**config.mk**
```make
export PLATFORM = ihp-sg13g2
export DESIGN_NAME = output_queue_scheduler
export DESIGN_NICKNAME = d
export VERILOG_FILES = /design/src/rtl/output_queue_scheduler.sv
export SDC_FILE = /design/constraint.sdc
export NUM_CORES = 1
export LEC_CHECK = 0
export ABC_CLOCK_PERIOD_IN_PS = 5700
export BUFFER_PORTS_ARGS = -buffer_cell sg13g2_buf_2
export CELL_PAD_IN_SITES_DETAIL_PLACEMENT = 0
export CELL_PAD_IN_SITES_GLOBAL_PLACEMENT = 1
export CORE_MARGIN = 25
export CORE_UTILIZATION = 48
export CTS_CLUSTER_DIAMETER = 40
export DETAILED_ROUTE_END_ITERATION = 7
export PLACE_DENSITY_LB_ADDON = 0.08
export REMOVE_ABC_BUFFERS = 1
export SLEW_MARGIN = 30
export SYNTH_ARGS = -nofsm -noshare
export SYNTH_HDL_FRONTEND = slang
export SYNTH_SLANG_ARGS = --single-unit
```
**constraint.sdc**
```tcl
create_clock -name clk -period 5.7 [get_ports clk]
set_clock_uncertainty 0.15 [all_clocks]
set_input_delay 1.14 -clock clk [delete_from_list [all_inputs] [get_ports clk]]
set_output_delay 1.14 -clock clk [all_outputs]
set_load 0.02 [all_outputs]
```
**src/rtl/output_queue_scheduler.sv**
```systemverilog
// Output-port queue scheduler: strict priority or deficit round robin (DRR)
// selection of one of PRI_NUM queues, then a request/ack handshake with the
// read engine and a wait for end of packet.
// Optional feature: define SCHED_TIMEOUT_EN to add a WAIT_DONE watchdog that
// pulses timeout_err and returns to SELECT after TIMEOUT_CYCLES cycles.
module output_queue_scheduler #(
  parameter int unsigned PRI_NUM        = 8,
  parameter int unsigned LEN_WIDTH      = 12,
  parameter int unsigned TIMEOUT_CYCLES = 1023
) (
  input  logic                           clk,
  input  logic                           reset,
  input  logic                           sched_mode,
  input  logic [PRI_NUM-1:0]             q_nonempty,
  input  logic [PRI_NUM*LEN_WIDTH-1:0]   q_head_len,
  input  logic [PRI_NUM*LEN_WIDTH-1:0]   quantum,
  input  logic                           deq_ack,
  input  logic                           pkt_done,
  output logic                           deq_req,
  output logic [$clog2(PRI_NUM)-1:0]     deq_qid,
  output logic                           busy,
  output logic                           timeout_err
);

  localparam int unsigned QID_W = $clog2(PRI_NUM);
  localparam int unsigned DEF_W = LEN_WIDTH + 1;
  localparam int unsigned SUM_W = DEF_W + 1;

  typedef enum logic [1:0] {
    IDLE      = 2'd0,
    SELECT    = 2'd1,
    GRANT     = 2'd2,
    WAIT_DONE = 2'd3
  } state_t;

  state_t               r_state;
  state_t               w_state_nxt;
  logic [QID_W-1:0]     r_rr_ptr;
  logic [QID_W-1:0]     w_rr_ptr_nxt;
  logic [QID_W-1:0]     w_rr_ptr_inc;
  logic [QID_W-1:0]     w_qid_nxt;
  logic [QID_W-1:0]     w_strict_qid;
  logic [DEF_W-1:0]     r_deficit [PRI_NUM];
  logic [LEN_WIDTH-1:0] w_len     [PRI_NUM];
  logic [LEN_WIDTH-1:0] w_quant   [PRI_NUM];
  logic [DEF_W-1:0]     w_def_cur;
  logic [DEF_W-1:0]     w_len_cur;
  logic [DEF_W-1:0]     w_quant_cur;
  logic [DEF_W-1:0]     w_def_add;
  logic [DEF_W-1:0]     w_def_wval;
  logic [SUM_W-1:0]     w_def_sum;
  logic                 w_def_we;
  logic                 w_wd_expire;

  // Unpack per-queue head lengths and quanta
  always_comb begin
    for (int i = 0; i < PRI_NUM; i++) begin
      w_len[i]   = q_head_len[i*LEN_WIDTH +: LEN_WIDTH];
      w_quant[i] = quantum[i*LEN_WIDTH +: LEN_WIDTH];
    end
  end

  // DRR operands for the queue under the round-robin pointer
  always_comb begin
    w_rr_ptr_inc = (r_rr_ptr == QID_W'(PRI_NUM - 1)) ? '0 : r_rr_ptr + QID_W'(1);
    w_def_cur    = r_deficit[r_rr_ptr];
    w_len_cur    = DEF_W'(w_len[r_rr_ptr]);
    w_quant_cur  = DEF_W'(w_quant[r_rr_ptr]);
    w_def_sum    = SUM_W'(w_def_cur) + SUM_W'(w_quant_cur);
    w_def_add    = w_def_sum[DEF_W] ? '1 : w_def_sum[DEF_W-1:0];
  end

  // Strict priority: highest-index nonempty queue wins
  always_comb begin
    w_strict_qid = '0;
    for (int i = 0; i < PRI_NUM; i++) begin
      if (q_nonempty[i]) w_strict_qid = QID_W'(i);
    end
  end

`ifdef SCHED_TIMEOUT_EN
  localparam int unsigned WD_W = $clog2(TIMEOUT_CYCLES + 1);
  logic [WD_W-1:0] r_wdog;

  assign w_wd_expire = (r_state == WAIT_DONE) && (r_wdog == WD_W'(TIMEOUT_CYCLES - 1));

  // Watchdog counts consecutive WAIT_DONE cycles, clears on any exit
  always_ff @(posedge clk or posedge reset) begin
    if (reset) begin
      r_wdog <= '0;
    end else if ((r_state == WAIT_DONE) && (w_state_nxt == WAIT_DONE)) begin
      r_wdog <= r_wdog + WD_W'(1);
    end else begin
      r_wdog <= '0;
    end
  end

  // Error pulse on expiry; a coincident pkt_done suppresses it
  always_ff @(posedge clk or posedge reset) begin
    if (reset) begin
      timeout_err <= 1'b0;
    end else begin
      timeout_err <= w_wd_expire && !pkt_done;
    end
  end
`else
  // Watchdog compiled out: WAIT_DONE waits for pkt_done indefinitely
  assign w_wd_expire = 1'b0;
  assign timeout_err = 1'b0 & (TIMEOUT_CYCLES != 0);
`endif

  // Next-state, queue selection and DRR deficit update
  always_comb begin
    w_state_nxt  = r_state;
    w_qid_nxt    = deq_qid;
    w_rr_ptr_nxt = r_rr_ptr;
    w_def_we     = 1'b0;
    w_def_wval   = '0;
    case (r_state)
      IDLE: begin
        if (|q_nonempty) w_state_nxt = SELECT;
      end
      SELECT: begin
        if (!(|q_nonempty)) begin
          w_state_nxt = IDLE;
        end else if (!sched_mode) begin
          w_qid_nxt   = w_strict_qid;
          w_state_nxt = GRANT;
        end else if (!q_nonempty[r_rr_ptr]) begin
          w_def_we     = 1'b1;
          w_def_wval   = '0;
          w_rr_ptr_nxt = w_rr_ptr_inc;
        end else if ((w_quant_cur != '0) && (w_def_cur >= w_len_cur)) begin
          w_qid_nxt   = r_rr_ptr;
          w_def_we    = 1'b1;
          w_def_wval  = w_def_cur - w_len_cur;
          w_state_nxt = GRANT;
        end else begin
          w_def_we     = 1'b1;
          w_def_wval   = w_def_add;
          w_rr_ptr_nxt = w_rr_ptr_inc;
        end
      end
      GRANT: begin
        if (deq_ack) w_state_nxt = WAIT_DONE;
      end
      WAIT_DONE: begin
        if (pkt_done) begin
          w_state_nxt = SELECT;
        end else if (w_wd_expire) begin
          w_state_nxt = SELECT;
        end
      end
      default: w_state_nxt = IDLE;
    endcase
  end

  // State, pointer and registered outputs
  always_ff @(posedge clk or posedge reset) begin
    if (reset) begin
      r_state  <= IDLE;
      r_rr_ptr <= '0;
      deq_req  <= 1'b0;
      deq_qid  <= '0;
      busy     <= 1'b0;
    end else begin
      r_state  <= w_state_nxt;
      r_rr_ptr <= w_rr_ptr_nxt;
      deq_req  <= (w_state_nxt == GRANT);
      deq_qid  <= w_qid_nxt;
      busy     <= (w_state_nxt != IDLE);
    end
  end

  // Deficit counters, one entry written per SELECT cycle in DRR mode
  always_ff @(posedge clk or posedge reset) begin
    if (reset) begin
      for (int i = 0; i < PRI_NUM; i++) r_deficit[i] <= '0;
    end else if (w_def_we) begin
      r_deficit[r_rr_ptr] <= w_def_wval;
    end
  end

endmodule

```
======== After elaboration in Yosys (flattened, before gate mapping) ========
Cells that the tools add are included.
storage, ports and cells
  register bits after elaboration ......... 114
  bits of input ports ..................... 205
  output and inout port bits .............. 6
  word-level logic and storage cells ...... 81
cells by class
  add/subtract/negate cells ............... 3
  $lt $le $gt $ge ......................... 4
  eq/ne operators ......................... 8
  muxes and demuxes ....................... 44
  bitwise gates (word level) .............. 1
  reduce and logical (&&, ||, !) cells .... 8
operators with widths
  operator               number
  $mux W13               9
  $bwmux W104            1
  $bmux W12 S3           2
  $mux W12               4
  $bmux W13 S3           1
  $demux W13 S3          1
  $mux W3                12
  $add A13 B12 Y14       1
  $mux W2                7
  $ge A13 B12 Y1         1
  $reduce_bool A13 Y1    1
  $sub A13 B12 Y13       1
  $pmux W2 S4            1
  $reduce_and A4 Y1      2
  $reduce_or A8 Y1       1
  $eq A2 B2 Y1 const B   3
  $mux W1                5
  $ge A4 B4 Y1 const B   1
  $lt A3 B4 Y1 const B   1
  $lt A4 B1 Y1 const B   1
  $ne A2 B1 Y1 const B   2
  $not A3 Y4             1
  $add A3 B1 Y3 const B  1
  $bmux W1 S3            1
  6 further kinds        7

======== Longest topological paths before layout ========
Gate-level depths: netlist (run 1).
  depth in word-level cells ............... 12
  depth in mapped cells ................... 20
  gate-level depth less buffers ........... 12

======== Worst setup path after synthesis (run 1) ========
Ideal clock, no wire load.
  kind .................................... input-to-reg
  start point ............................. in q_head_len[4]
  end point ............................... reg r_deficit[102] in the netlist's numbering
  library setup time ...................... 0.131 ns
  arrival time ............................ 2.944 ns
  required time ........................... 5.419 ns
  slack ................................... 2.475 ns
  stages on the path ...................... 13
  path buffers ............................ 1
  path through ............................ mux2_1 -> mux2_1 -> a221oi_1 -> nor2b_2 -> o21ai_1 -> a21o_1 -> o21ai_1 -> nand3_1 -> buf_4 -> and4_1 -> nor4_2 -> xnor2_1 -> o21ai_1
between the ends
  cells in the longest elaborated chain, start to end .. 11
  elaborated cells on any way between the ends .. 12
  classes of those cells .................. add/sub (1); order compare (1); mux (9); reduce/logical (1)
RTL lines
  element                                         RTL line  text
  from (decl)                                     15        input logic [PRI_NUM*LEN_WIDTH-1:0] q_head_len,
  $bmux W12 S3 *                                  67        w_len_cur = DEF_W'(w_len[r_rr_ptr]);
  $mux W12 (not written as such) * (2 in series)  67
  $ge A13 B12 Y1                                  133       end else if ((w_quant_cur != '0) && (w_def_cur >= w_len_cur)) begin
  $logic_and A1 B1 Y1                             133
  $mux W13 *                                      133
  $mux W13 *                                      129       end else if (!q_nonempty[r_rr_ptr]) begin
  $mux W13 *                                      126       end else if (!sched_mode) begin
  $mux W13 *                                      124       if (!(|q_nonempty)) begin
  $mux W13 *                                      119       case (r_state)
  $bwmux W104 *                                   180       r_deficit[r_rr_ptr] <= w_def_wval;
  to (signal, indexed assignment)                 180
  to (decl)                                       43        logic [DEF_W-1:0] r_deficit [PRI_NUM];
Every way passes the cells marked *; elsewhere a longest branch is shown, timed or not. The select of a mux whose other input is x is not followed.
A chain may end at the register's enable or synchronous reset.

======== Worst setup path after layout (run 1) ========
  start point ............................. reg r_rr_ptr[2]
  end point ............................... reg r_deficit[28] in the netlist's numbering
between the ends
  cells in the longest elaborated chain, start to end .. 12
  elaborated cells on any way between the ends .. 29
  classes of those cells .................. add/sub (2); order compare (3); mux (20); bitwise (1); reduce/logical (3)
RTL lines
  element                                                               RTL line  text
  from (decl)                                                           38        logic [QID_W-1:0] r_rr_ptr;
  from (signal assigned)                                                168       r_rr_ptr <= w_rr_ptr_nxt;
  $not A3 Y4 (not written as such)                                      -
  $bmux W13 S3 (tied with other cells)                                  66        w_def_cur = r_deficit[r_rr_ptr];
  $mux W13 (not written as such) (tied with other cells) (2 in series)  66
  $add A13 B12 Y14 (tied with other cells)                              69        w_def_sum = SUM_W'(w_def_cur) + SUM_W'(w_quant_cur);
  $mux W13 / $logic_and A1 B1 Y1 (equally long branches)                70, 133
  $mux W13                                                              133
  $mux W13                                                              129
  $mux W13                                                              126
  $mux W13                                                              124
  $mux W13                                                              119
  $bwmux W104 *                                                         180
Marked as above.

==> flow_metrics.tcl, run 1 <==
set metrics [dict create \
    worstPathCellList "buf_1 -> buf_1 -> buf_1 -> buf_1 -> mux2_1 -> a21o_1 -> a221oi_1 -> nand4_1 -> nor2_1 -> a21oi_1 -> nand3_1 -> buf_1 -> buf_1 -> mux2_1 -> xnor2_1 -> nand2_1 -> o21ai_1" \
    fmax_mhz 252.5 \
    grt_pass1_wl_um 63480 \
    grt_pass1_vias 8660 \
    die_area_sq_um 53920 \
    relSlewSlack_pct 75.47 \
    drive_above_1_share_pct 21.28 \
    finalNetCount 1476 \
    drv_fanout 1 \
    gp_congestion 0.6276 \
    crit_type "register to register" \
    tritoncts "done" \
    grt_start_max_net_pins 17 \
    diodes 0 \
    max_slew.worst_pin.slew_ns 0.6152 \
    finalWirelength_um 42730 \
    clk_pin_slew_ns 0.02 \
    power.total_w 0.004999 \
    hold_violations 0 \
    ys_warn_count 1 \
    tap_cells 0 \
    fp.dieH_um 232.2 \
    rows 47 \
    track_usage_pct 10.26 \
    area_growth_pct 20.03 \
    ir_worst_vdd_mv 4.751 \
    timing.hold.ws_ns 0.1299 \
    ys_types 40 \
    dieWidth_um 232.2 \
    rsz0062_at_grt "no" \
    start_util_pct 49.44 \
    fill_cells 1786 \
    status "finished, violations left" \
    post-route-period-util_pct 69.47 \
    grt.overflow.total 0 \
    clkSinkCount 114 \
    max_stage_delay_ns 0.42 \
    ys_seq_elements 114 \
    yosysSeqAreaShare_pct 35.05 \
    max_cap_violations 0 \
    critPathTopFamily "buffers and inverters" \
    min_path_type "register to register" \
    cts_setup_buffers 0 \
    wire_per_inst_um 33.30 \
    critPathSlowestCell "a221oi_1" \
    firstDrtPassIters 5 \
    ctsResizeCount 0 \
    numPortBuffers 209 \
    place_area_sq_um 17550 \
    drt_iter0_markers 468 \
    slew_violations 0 \
    power_density_nw_per_um2 261.4 \
    path_buf_inv 6 \
    vias_per_cell 6.544 \
    drc 0 \
    setup_tns_ns 0 \
    core_region_area_sq_um 32230 \
    leakage_nw 930.8 \
    root_buffer "buf_8" \
    htreeDepth 5 \
    crit_path_start_kind "register" \
    setup_violations 0 \
    cp_max_fo 8 \
    cp_data_required_time_ns 5.77 \
    ant_nets 0 \
    design_area_sq_um 19130 \
    antenna_found_initial 0 \
    end_kind "register" \
    critPathArrivalTime_ns 4.03 \
    pin_count 211 \
    clk_path_buf_depth 3 \
    syn-cell-area_sq_um 15940 \
    vias 8396 \
    place_hpwl_um 34680 \
    violations "max-fanout violations" \
    min_period_ns 3.960 \
    cp_common_cell "buf_1" \
    clk_latency_ns 0.38 \
    cts_buffers 49 \
    syn_inst 998 \
    postCtsHoldBufs 0 \
    avgSynthCellArea_sq_um 15.97 \
]
-- cell usage in the layout (no fill, tap or decap), types with 33 or more instances in the layout --
| cell type | instances |
|---|---|
| o21ai_1 | 134 |
| nor2_1 | 37 |
| buf_8 | 33 |
| dfrbpq_1 | 114 |
| buf_1 | 98 |
| mux4_1 | 45 |
| a21oi_1 | 54 |
| nand2_1 | 160 |
| mux2_1 | 74 |
| inv_1 | 41 |
| buf_2 | 209 |
-- kinds of logic (layout without fill, tap and decap cells) --
logic type,after synthesis,in the layout,share of synthesized area (%)
simple gates,380,380,20.84
compound gates,242,242,15.07
mux,119,119,19.19
flops,114,114,35.05
buf+inv,114,399,7.264
xor+xnor,28,28,2.550
other cells,1,1,0.04554
-- metal layers --
layer,global-route usage [%],up-vias,wire (um)
Metal1,-,4248,-
Metal2,24.01,3970,21000
Metal3,17.64,172,20650
Metal4,0.01604,6,1056
Metal5,0,-,22
-- worst paths after layout --
kind                               start  cells past startpoint              to  slack [ns]
setup / recovery             r_rr_ptr[2]                     17   r_deficit[28]        1.74
hold / removal             r_deficit[53]                      2   r_deficit[53]        0.13
setup reg to reg             r_rr_ptr[2]                     17   r_deficit[28]        1.74
hold reg to reg            r_deficit[53]                      2   r_deficit[53]        0.13
max in group asynchronous          reset                      7  r_deficit[103]        3.17
min in group asynchronous          reset                      2   r_deficit[53]        0.97
-- sequential cells by signal (all words and copies together), names as in the netlist --
| register | cells |
|---|---|
| busy | 1 |
| r_rr_ptr | 3 |
| deq_qid | 3 |
| deq_req | 1 |
| r_deficit | 104 |
| r_state | 2 |
-- per-stage QoR --
step	setup slack, ns	utilization [%]	cells
2_1_floorplan	0.5020	-	913
3_3_place_gp	1.779	54.44	1220
3_5_place_dp	1.725	54.44	1220
4_1_cts	1.795	59.34	1283
5_1_grt	1.450	59.34	1283
6_report	1.740	59.34	1283
-- synth_stat cells --
cell type,n,area (sq um)
xnor2_1,24,348.4
nor3_1,16,145.2
nor2_2,2,21.77
buf_4,16,232.2
a21o_1,20,254.0
and4_1,1,14.52
tielo,1,7.258
nor2b_1,12,108.9
nor4_2,2,43.55
dfrbpq_1,114,5585
nor3_2,1,16.33
and3_1,18,228.6
and3_2,1,12.70
buf_8,9,212.3
buf_16,2,90.72
o21ai_1,134,1216
nor2b_2,1,12.70
nand4_1,11,119.8
a221oi_1,17,246.8
a21oi_2,3,43.55
a22oi_1,14,151.9
nand3b_1,16,203.2
or4_1,1,14.52
inv_1,27,147.0
mux4_1,45,1715
buf_2,22,199.6
or3_1,4,50.80
nand2b_1,27,244.9
nand3_1,23,208.7
mux2_1,74,1343
nor4_1,7,76.20
inv_2,2,14.52
nand2_2,3,32.66
or2_1,10,90.72
nand2_1,160,1161
xor2_1,4,58.06
a21oi_1,54,489.9
and2_1,27,244.9
nor2_1,37,268.5
buf_1,36,261.3
-- layout make-up --
type                            instances  area, sq um  share of cell area, %
Clock inverter                         14        76.20                 0.3984
Timing Repair Buffer                  307         2607                  13.63
Multi-Input combinational cell        769         9186                  48.03
Inverter                               29        161.5                 0.8442
Clock buffer                           49         1504                  7.864
Tie cell                                1        7.258                0.03794
Sequential cell                       114         5585                  29.20
-- report_power, final --
part	total [W]	internal (W)	switching [W]
registers	0.00151	0.00142	0.0000913
clock network	0.00118	0.000838	0.000341
logic	0.00231	0.00104	0.00127
-- worst reg2reg max path: stages (launching register included) --
cell and delay, ns:
dfrbpq_1 0.24, buf_1 0.26, buf_1 0.25, buf_1 0.23
buf_1 0.21, mux2_1 0.21, a21o_1 0.12, a221oi_1 0.42
nand4_1 0.23, nor2_1 0.09, a21oi_1 0.13, nand3_1 0.09
buf_1 0.20, buf_1 0.24, mux2_1 0.21, xnor2_1 0.10
nand2_1 0.27, o21ai_1 0.17
(Power assumes the default switching activity.)
==> inputs of run 2 (changes only) <==
- ABC_CLOCK_PERIOD_IN_PS: 5700 -> 3500
- CORE_UTILIZATION: 48 -> 40
- clock period: 5.7 -> 3.5 ns (I/O delays scaled with it)
==> run 2 against run 1 <==
Effect of this change: the flow still finishes with violations (max-fanout violations); sequential cell count did not move; count of clock-buffer cells in the layout did not move; utilization fell by 9.4 points; critical path depth fell by 2; hold slack got worse by 0.0017 ns; register-to-register slack got worse by 1.4 ns; critical path type unchanged; via count rose by 1.3%; maximum frequency rose by 24%.
==> flow_metrics.tcl, run 2 (synthesis results as in run 1) <==
set metrics [dict create \
    tritoncts "done" \
    cts_buffers 49 \
    gp_congestion 0.6168 \
    leakage_nw 1334 \
    clkSinkCount 114 \
    hold_violations 0 \
    vias_per_cell 6.435 \
    firstDrtPassIters 4 \
    rr_endpoint "r_deficit[101]" \
    grt_start_max_net_pins 17 \
    final_common_cell "buf_2" \
    vias 8507 \
    max_slew.worst_pin.slew_ns 0.5192 \
    max_cap_violations 0 \
    cp_common_cell "buf_1" \
    stdcell_count 1322 \
    wire_per_inst_um 34.13 \
    place_area_sq_um 17930 \
    place_hpwl_um 37070 \
    drv_fanout 1 \
    grt_pass1_vias 8687 \
    largest_reg_flops 104 \
    finalWirelength_um 45130 \
    fp.dieH_um 249.6 \
    regArea_sq_um 5585 \
    grt_pass1_wl_um 65560 \
    critPathArrivalTime_ns 3.28 \
    antenna_found_initial 0 \
    drive_above_1_share_pct 22.31 \
    crit_path_start "r_rr_ptr[2]" \
    fmax_mhz 313.7 \
    area_growth_pct 22.46 \
    hold_end "r_deficit[53]" \
    pin_count 211 \
    drc 0 \
    violations "max-fanout violations" \
    post-route-period-util_pct 91.08 \
    top_register "r_deficit" \
    tap_cells 0 \
    cp_max_fo 8 \
    drt_iter0_markers 476 \
    setup_tns_ns 0 \
    worstHoldStart "r_deficit[53]" \
    ant_nets 0 \
    rsz0062_at_grt "no" \
    min_path_type "register to register" \
    cts_setup_buffers 0 \
    core_region_area_sq_um 39060 \
    clk_pin_slew_ns 0.02 \
    multi_input_area_sq_um 9186 \
    final_cell_mix "buf_2 (224), nand2_1 (160), o21ai_1 (134)" \
    placed_cells 1259 \
    ir_worst_vdd_mv 7.357 \
    crit_type "register to register" \
    min_period_ns 3.188 \
    reg_top3 "r_deficit: 104 flops, deq_qid: 3 flops, r_rr_ptr: 3 flops" \
    start_util_pct 40.80 \
    numPortBuffers 209 \
    slew_violations 0 \
    status "finished, violations left" \
    end_kind "register" \
    grt.overflow.total 0 \
    critPathTopFamily "compound AO/OA/AOI/OAI gates" \
    rows 52 \
    max_stage_delay_ns 0.33 \
    track_usage_pct 9.299 \
    crit_path_start_kind "register" \
    htreeDepth 5 \
    worstPathCellList "buf_1 -> buf_1 -> mux2_1 -> mux2_1 -> a221oi_1 -> nor3_1 -> a21o_1 -> or3_1 -> a221oi_1 -> a22oi_1 -> nand4_1 -> nand2_2 -> nor4_2 -> buf_1 -> o21ai_1" \
    timing.hold.ws_ns 0.1282 \
    die_area_sq_um 62300 \
    min_path_cells 2 \
    setup_violations 0 \
    cp_data_required_time_ns 3.59 \
    reg2regPathDepth 15 \
    rrSetupSlack_ns 0.31 \
    fill_cells 2344 \
    path_buf_inv 3 \
    power_density_nw_per_um2 426.6 \
    root_buffer "buf_8" \
    dieWidth_um 249.6 \
    critPathSlowestCell "a221oi_1" \
    finalNetCount 1515 \
    diodes 0 \
    clk_latency_ns 0.37 \
    clk_path_buf_depth 3 \
    r2r-start "r_rr_ptr[2]" \
    design_area_sq_um 19520 \
    relSlewSlack_pct 79.29 \
]
-- run 2: cell count changes in the layout (fill, tap and decap cells not counted) --
cell   delta
buf_1    +17
buf_2    +15
buf_4     +4
buf_8     +3
-- run 2: how the worst max path moves through the flow --
stage                          end  depth (start not counted)
floorplan           r_deficit[102]                         12
global placement     r_deficit[23]                         14
detailed placement   r_deficit[89]                         17
CTS                 r_deficit[101]                         15
global route         r_deficit[89]                         17
finish              r_deficit[101]                         15
-- run 2: routing by layer --
layer	vias to the layer above	wire (um)	GRT usage (%)
Metal1	4340	-	-
Metal2	4039	22950	22.33
Metal3	128	21370	15.46
Metal4	0	800	0.09772
Metal5	-	0	0
-- run 2: repair_timing --
item	4_1_cts	5_1_grt
endpoints found under the setup margin	0	5
gates resized for setup	0	1
hold buffers	0	0
-- run 2: worst reg2reg max path, delay by kind of cell, from the launching register on --
family | cells | stage delay (ns)
simple gates | 5 | 0.64
mux | 2 | 0.31
compound gates | 5 | 1.11
buf+inv | 3 | 0.60
flops | 1 | 0.27
-- run 2: power by group --
part           internal, W  switching [W]  total, W
registers          0.00231       0.000141   0.00245
logic              0.00180        0.00216   0.00396
clock network      0.00136       0.000550   0.00192
-- run 2: layout make-up --
type,count,area share [%]
Inverter,29,0.8274
Clock buffer,49,7.707
Clock inverter,14,0.3905
Timing Repair Buffer,346,15.35
Multi-Input combinational cell,769,47.07
Sequential cell,114,28.62
Tie cell,1,0.03719
-- run 2: per-stage QoR --
step,power [W],util (%),setup WS (ns)
final,0.008325,49.96,0.3120
after global routing,0.008792,49.96,0.01406
after CTS,0.008329,49.96,0.2713
after detailed placement,0.006400,45.91,0.2210
after global placement,0.006411,45.91,0.2189
after floorplan,0.005541,-,-1.698
==> inputs of run 3 (changes only) <==
- CELL_PAD_IN_SITES_DETAIL_PLACEMENT: 0 -> not set
- CELL_PAD_IN_SITES_GLOBAL_PLACEMENT: 1 -> not set
- CORE_UTILIZATION: 40 -> 51
==> run 3 against run 2 <==
Effect of this change: the run still ends with max-fanout violations unresolved; combinational power down 2%; largest cell class unchanged; largest power group unchanged; routed wire length down 6.3%; non-clock buffer count fell by 1; setup slack lost 0.016 ns; sequential power about the same; hold slack improved by 0.0012 ns; register-to-register slack worse by 0.02 ns.
==> flow_metrics.tcl, run 3 (synthesis results as in run 1) <==
set metrics [dict create \
    status "finished, violations left" \
    violations "max-fanout violations" \
    ant_nets 0 \
    grt_pass1_wl_um 62600 \
    drc 0 \
    pwr-share-comb_pct 47.1 \
    netSwitchingFraction_pct 33.41 \
    hold_violations 0 \
    place_area_sq_um 17920 \
    multi_input_area_sq_um 9190 \
    end_kind "register" \
    regArea_sq_um 5585 \
    drt_iter0_markers 532 \
    critPathSlowestCell "dfrbpq_1" \
    die_area_sq_um 51420 \
    relSlewSlack_pct 81.39 \
    diodes 0 \
    use_metal4_pct 0.02555 \
    max_stage_delay_ns 0.29 \
    power_density_nw_per_um2 422.9 \
    use_metal2_pct 24.30 \
    reg_top3 "r_deficit: 104 flops, deq_qid: 3 flops, r_rr_ptr: 3 flops" \
    clk_pin_slew_ns 0.02 \
    htreeDepth 5 \
    crit_type "register to register" \
    vias_per_cell 6.413 \
    place_hpwl_um 34630 \
    grt.overflow.total 0 \
    numPortBuffers 209 \
    design_area_sq_um 19510 \
    cp_max_fo 8 \
    critPathArrivalTime_ns 3.28 \
    gp_congestion 0.6544 \
    p_clk_share_pct 23.1 \
    min_period_ns 3.204 \
    tap_cells 0 \
    p_seq_share_pct 29.9 \
    final_common_cell "buf_2" \
    dieWidth_um 226.8 \
    core_region_area_sq_um 30630 \
    fp.dieH_um 226.8 \
    grt_start_max_net_pins 17 \
    layout_setup_ws_ns 0.2957 \
    grt_pass1_vias 8775 \
    finalNetCount 1514 \
    vias 8472 \
    cts_buffers 49 \
    drive_above_1_share_pct 22.33 \
    min_path_type "register to register" \
    fmax_mhz 312.1 \
    rsz0062_at_grt "no" \
    stdcell_count 1321 \
    top_usage_layer "Metal2" \
    place_ws_ns 0.2874 \
    intPower_w 0.005495 \
    worstPathCellList "buf_1 -> buf_1 -> buf_1 -> nand2_1 -> a21oi_1 -> a221oi_1 -> o21ai_1 -> nand4_1 -> nor4_1 -> o21ai_1 -> nand3_1 -> buf_2 -> mux2_1 -> xnor2_1 -> nand2_1 -> o21ai_1" \
    start_util_pct 52.03 \
    crit_path_start_kind "register" \
    area_growth_pct 22.45 \
    net-switching-power_w 0.002758 \
    pin_count 211 \
    rows 46 \
    setup_violations 0 \
    firstDrtPassIters 4 \
    antenna_found_initial 0 \
    tritoncts "done" \
    cp_data_required_time_ns 3.57 \
    track_usage_pct 10.68 \
    post-route-period-util_pct 91.55 \
    max_cap_violations 0 \
    drv_fanout 1 \
    largest_reg_flops 104 \
    clkSinkCount 114 \
    fill_cells 1615 \
    max_slew.worst_pin.slew_ns 0.4666 \
    postCtsHoldBufs 0 \
    placed_cells 1257 \
    slew_violations 0 \
    final_cell_mix "buf_2 (224), nand2_1 (159), o21ai_1 (134)" \
    ir_worst_vdd_mv 7.245 \
    top_register "r_deficit" \
    wire_per_inst_um 32.01 \
    clk_latency_ns 0.36 \
    clk_path_buf_depth 3 \
    root_buffer "buf_8" \
    finalWirelength_um 42290 \
    leakage_nw 825.7 \
    use_metal3_pct 18.89 \
]
==> run 3: repair_timing <==
item	4_1_cts	5_1_grt
setup endpoints to repair	0	22
hold endpoints to repair	0	0
resized for setup	0	1
setup buffers	0	1
==> run 3: final timing paths <==
check / slack [ns] / to / startpoint / cells past startpoint
worst max-delay path: 0.30 / r_deficit[54] / r_rr_ptr[0] / 16
worst min-delay path: 0.13 / r_deficit[24] / r_deficit[24] / 2
worst max register to register: 0.30 / r_deficit[54] / r_rr_ptr[0] / 16
worst min register to register: 0.13 / r_deficit[24] / r_deficit[24] / 2
max in group asynchronous: 1.78 / r_deficit[46] / reset / 6
min in group asynchronous: 0.49 / r_deficit[64] / reset / 2
==> run 3: area by class of cell <==
| class | instances | area share (%) |
|---|---|---|
| inverters | 29 | 0.8275 |
| multi-input cells | 769 | 47.09 |
| clock buffers | 49 | 7.708 |
| tie cells | 1 | 0.03719 |
| clock inverters | 14 | 0.3905 |
| repair buffers | 345 | 15.32 |
| flip-flops and latches | 114 | 28.62 |
==> run 3: critical path: cells and delay by family (launching register included) <==
kind / cells / cell delay [ns]
AND/OR/NAND/NOR: 5 / 0.86
buffers and inverters: 4 / 0.74
AO/OA/AOI/OAI: 5 / 0.71
flip-flops: 1 / 0.29
multiplexers: 1 / 0.20
XOR/XNOR: 1 / 0.11
==> run 3: routing by layer <==
layer / routed length (um) / part of all wire [%] / up-vias
Metal1: - / - / 4331
Metal2: 20490 / 48 / 3978
Metal3: 20910 / 49 / 163
Metal4: 889 / 2.1 / 0
Metal5: 0 / 0 / -
==> run 3: per-stage QoR <==
step	TNS, ns	hold slack, ns	power, W	util, %
after floorplan	-173.12	0.1105	0.005541	-
after global placement	0	0.1202	0.006270	58.51
after detailed placement	0	0.1253	0.006291	58.51
after CTS	0	0.1315	0.008219	63.67
after global routing	0	0.1435	0.008688	63.71
final	0	0.1294	0.008253	63.71
==> run 3: power groups by stage <==
| stage | clock, W | combinational [W] | sequential, W |
|---|---|---|---|
| 6_report | 0.00190 | 0.00388 | 0.00246 |
| 5_1_grt | 0.00198 | 0.00422 | 0.00249 |
| 4_1_cts | 0.00191 | 0.00385 | 0.00247 |
| 3_5_place_dp | 0 | 0.00381 | 0.00248 |
| 3_3_place_gp | 0 | 0.00379 | 0.00248 |
| 2_1_floorplan | 0 | 0.00285 | 0.00269 |
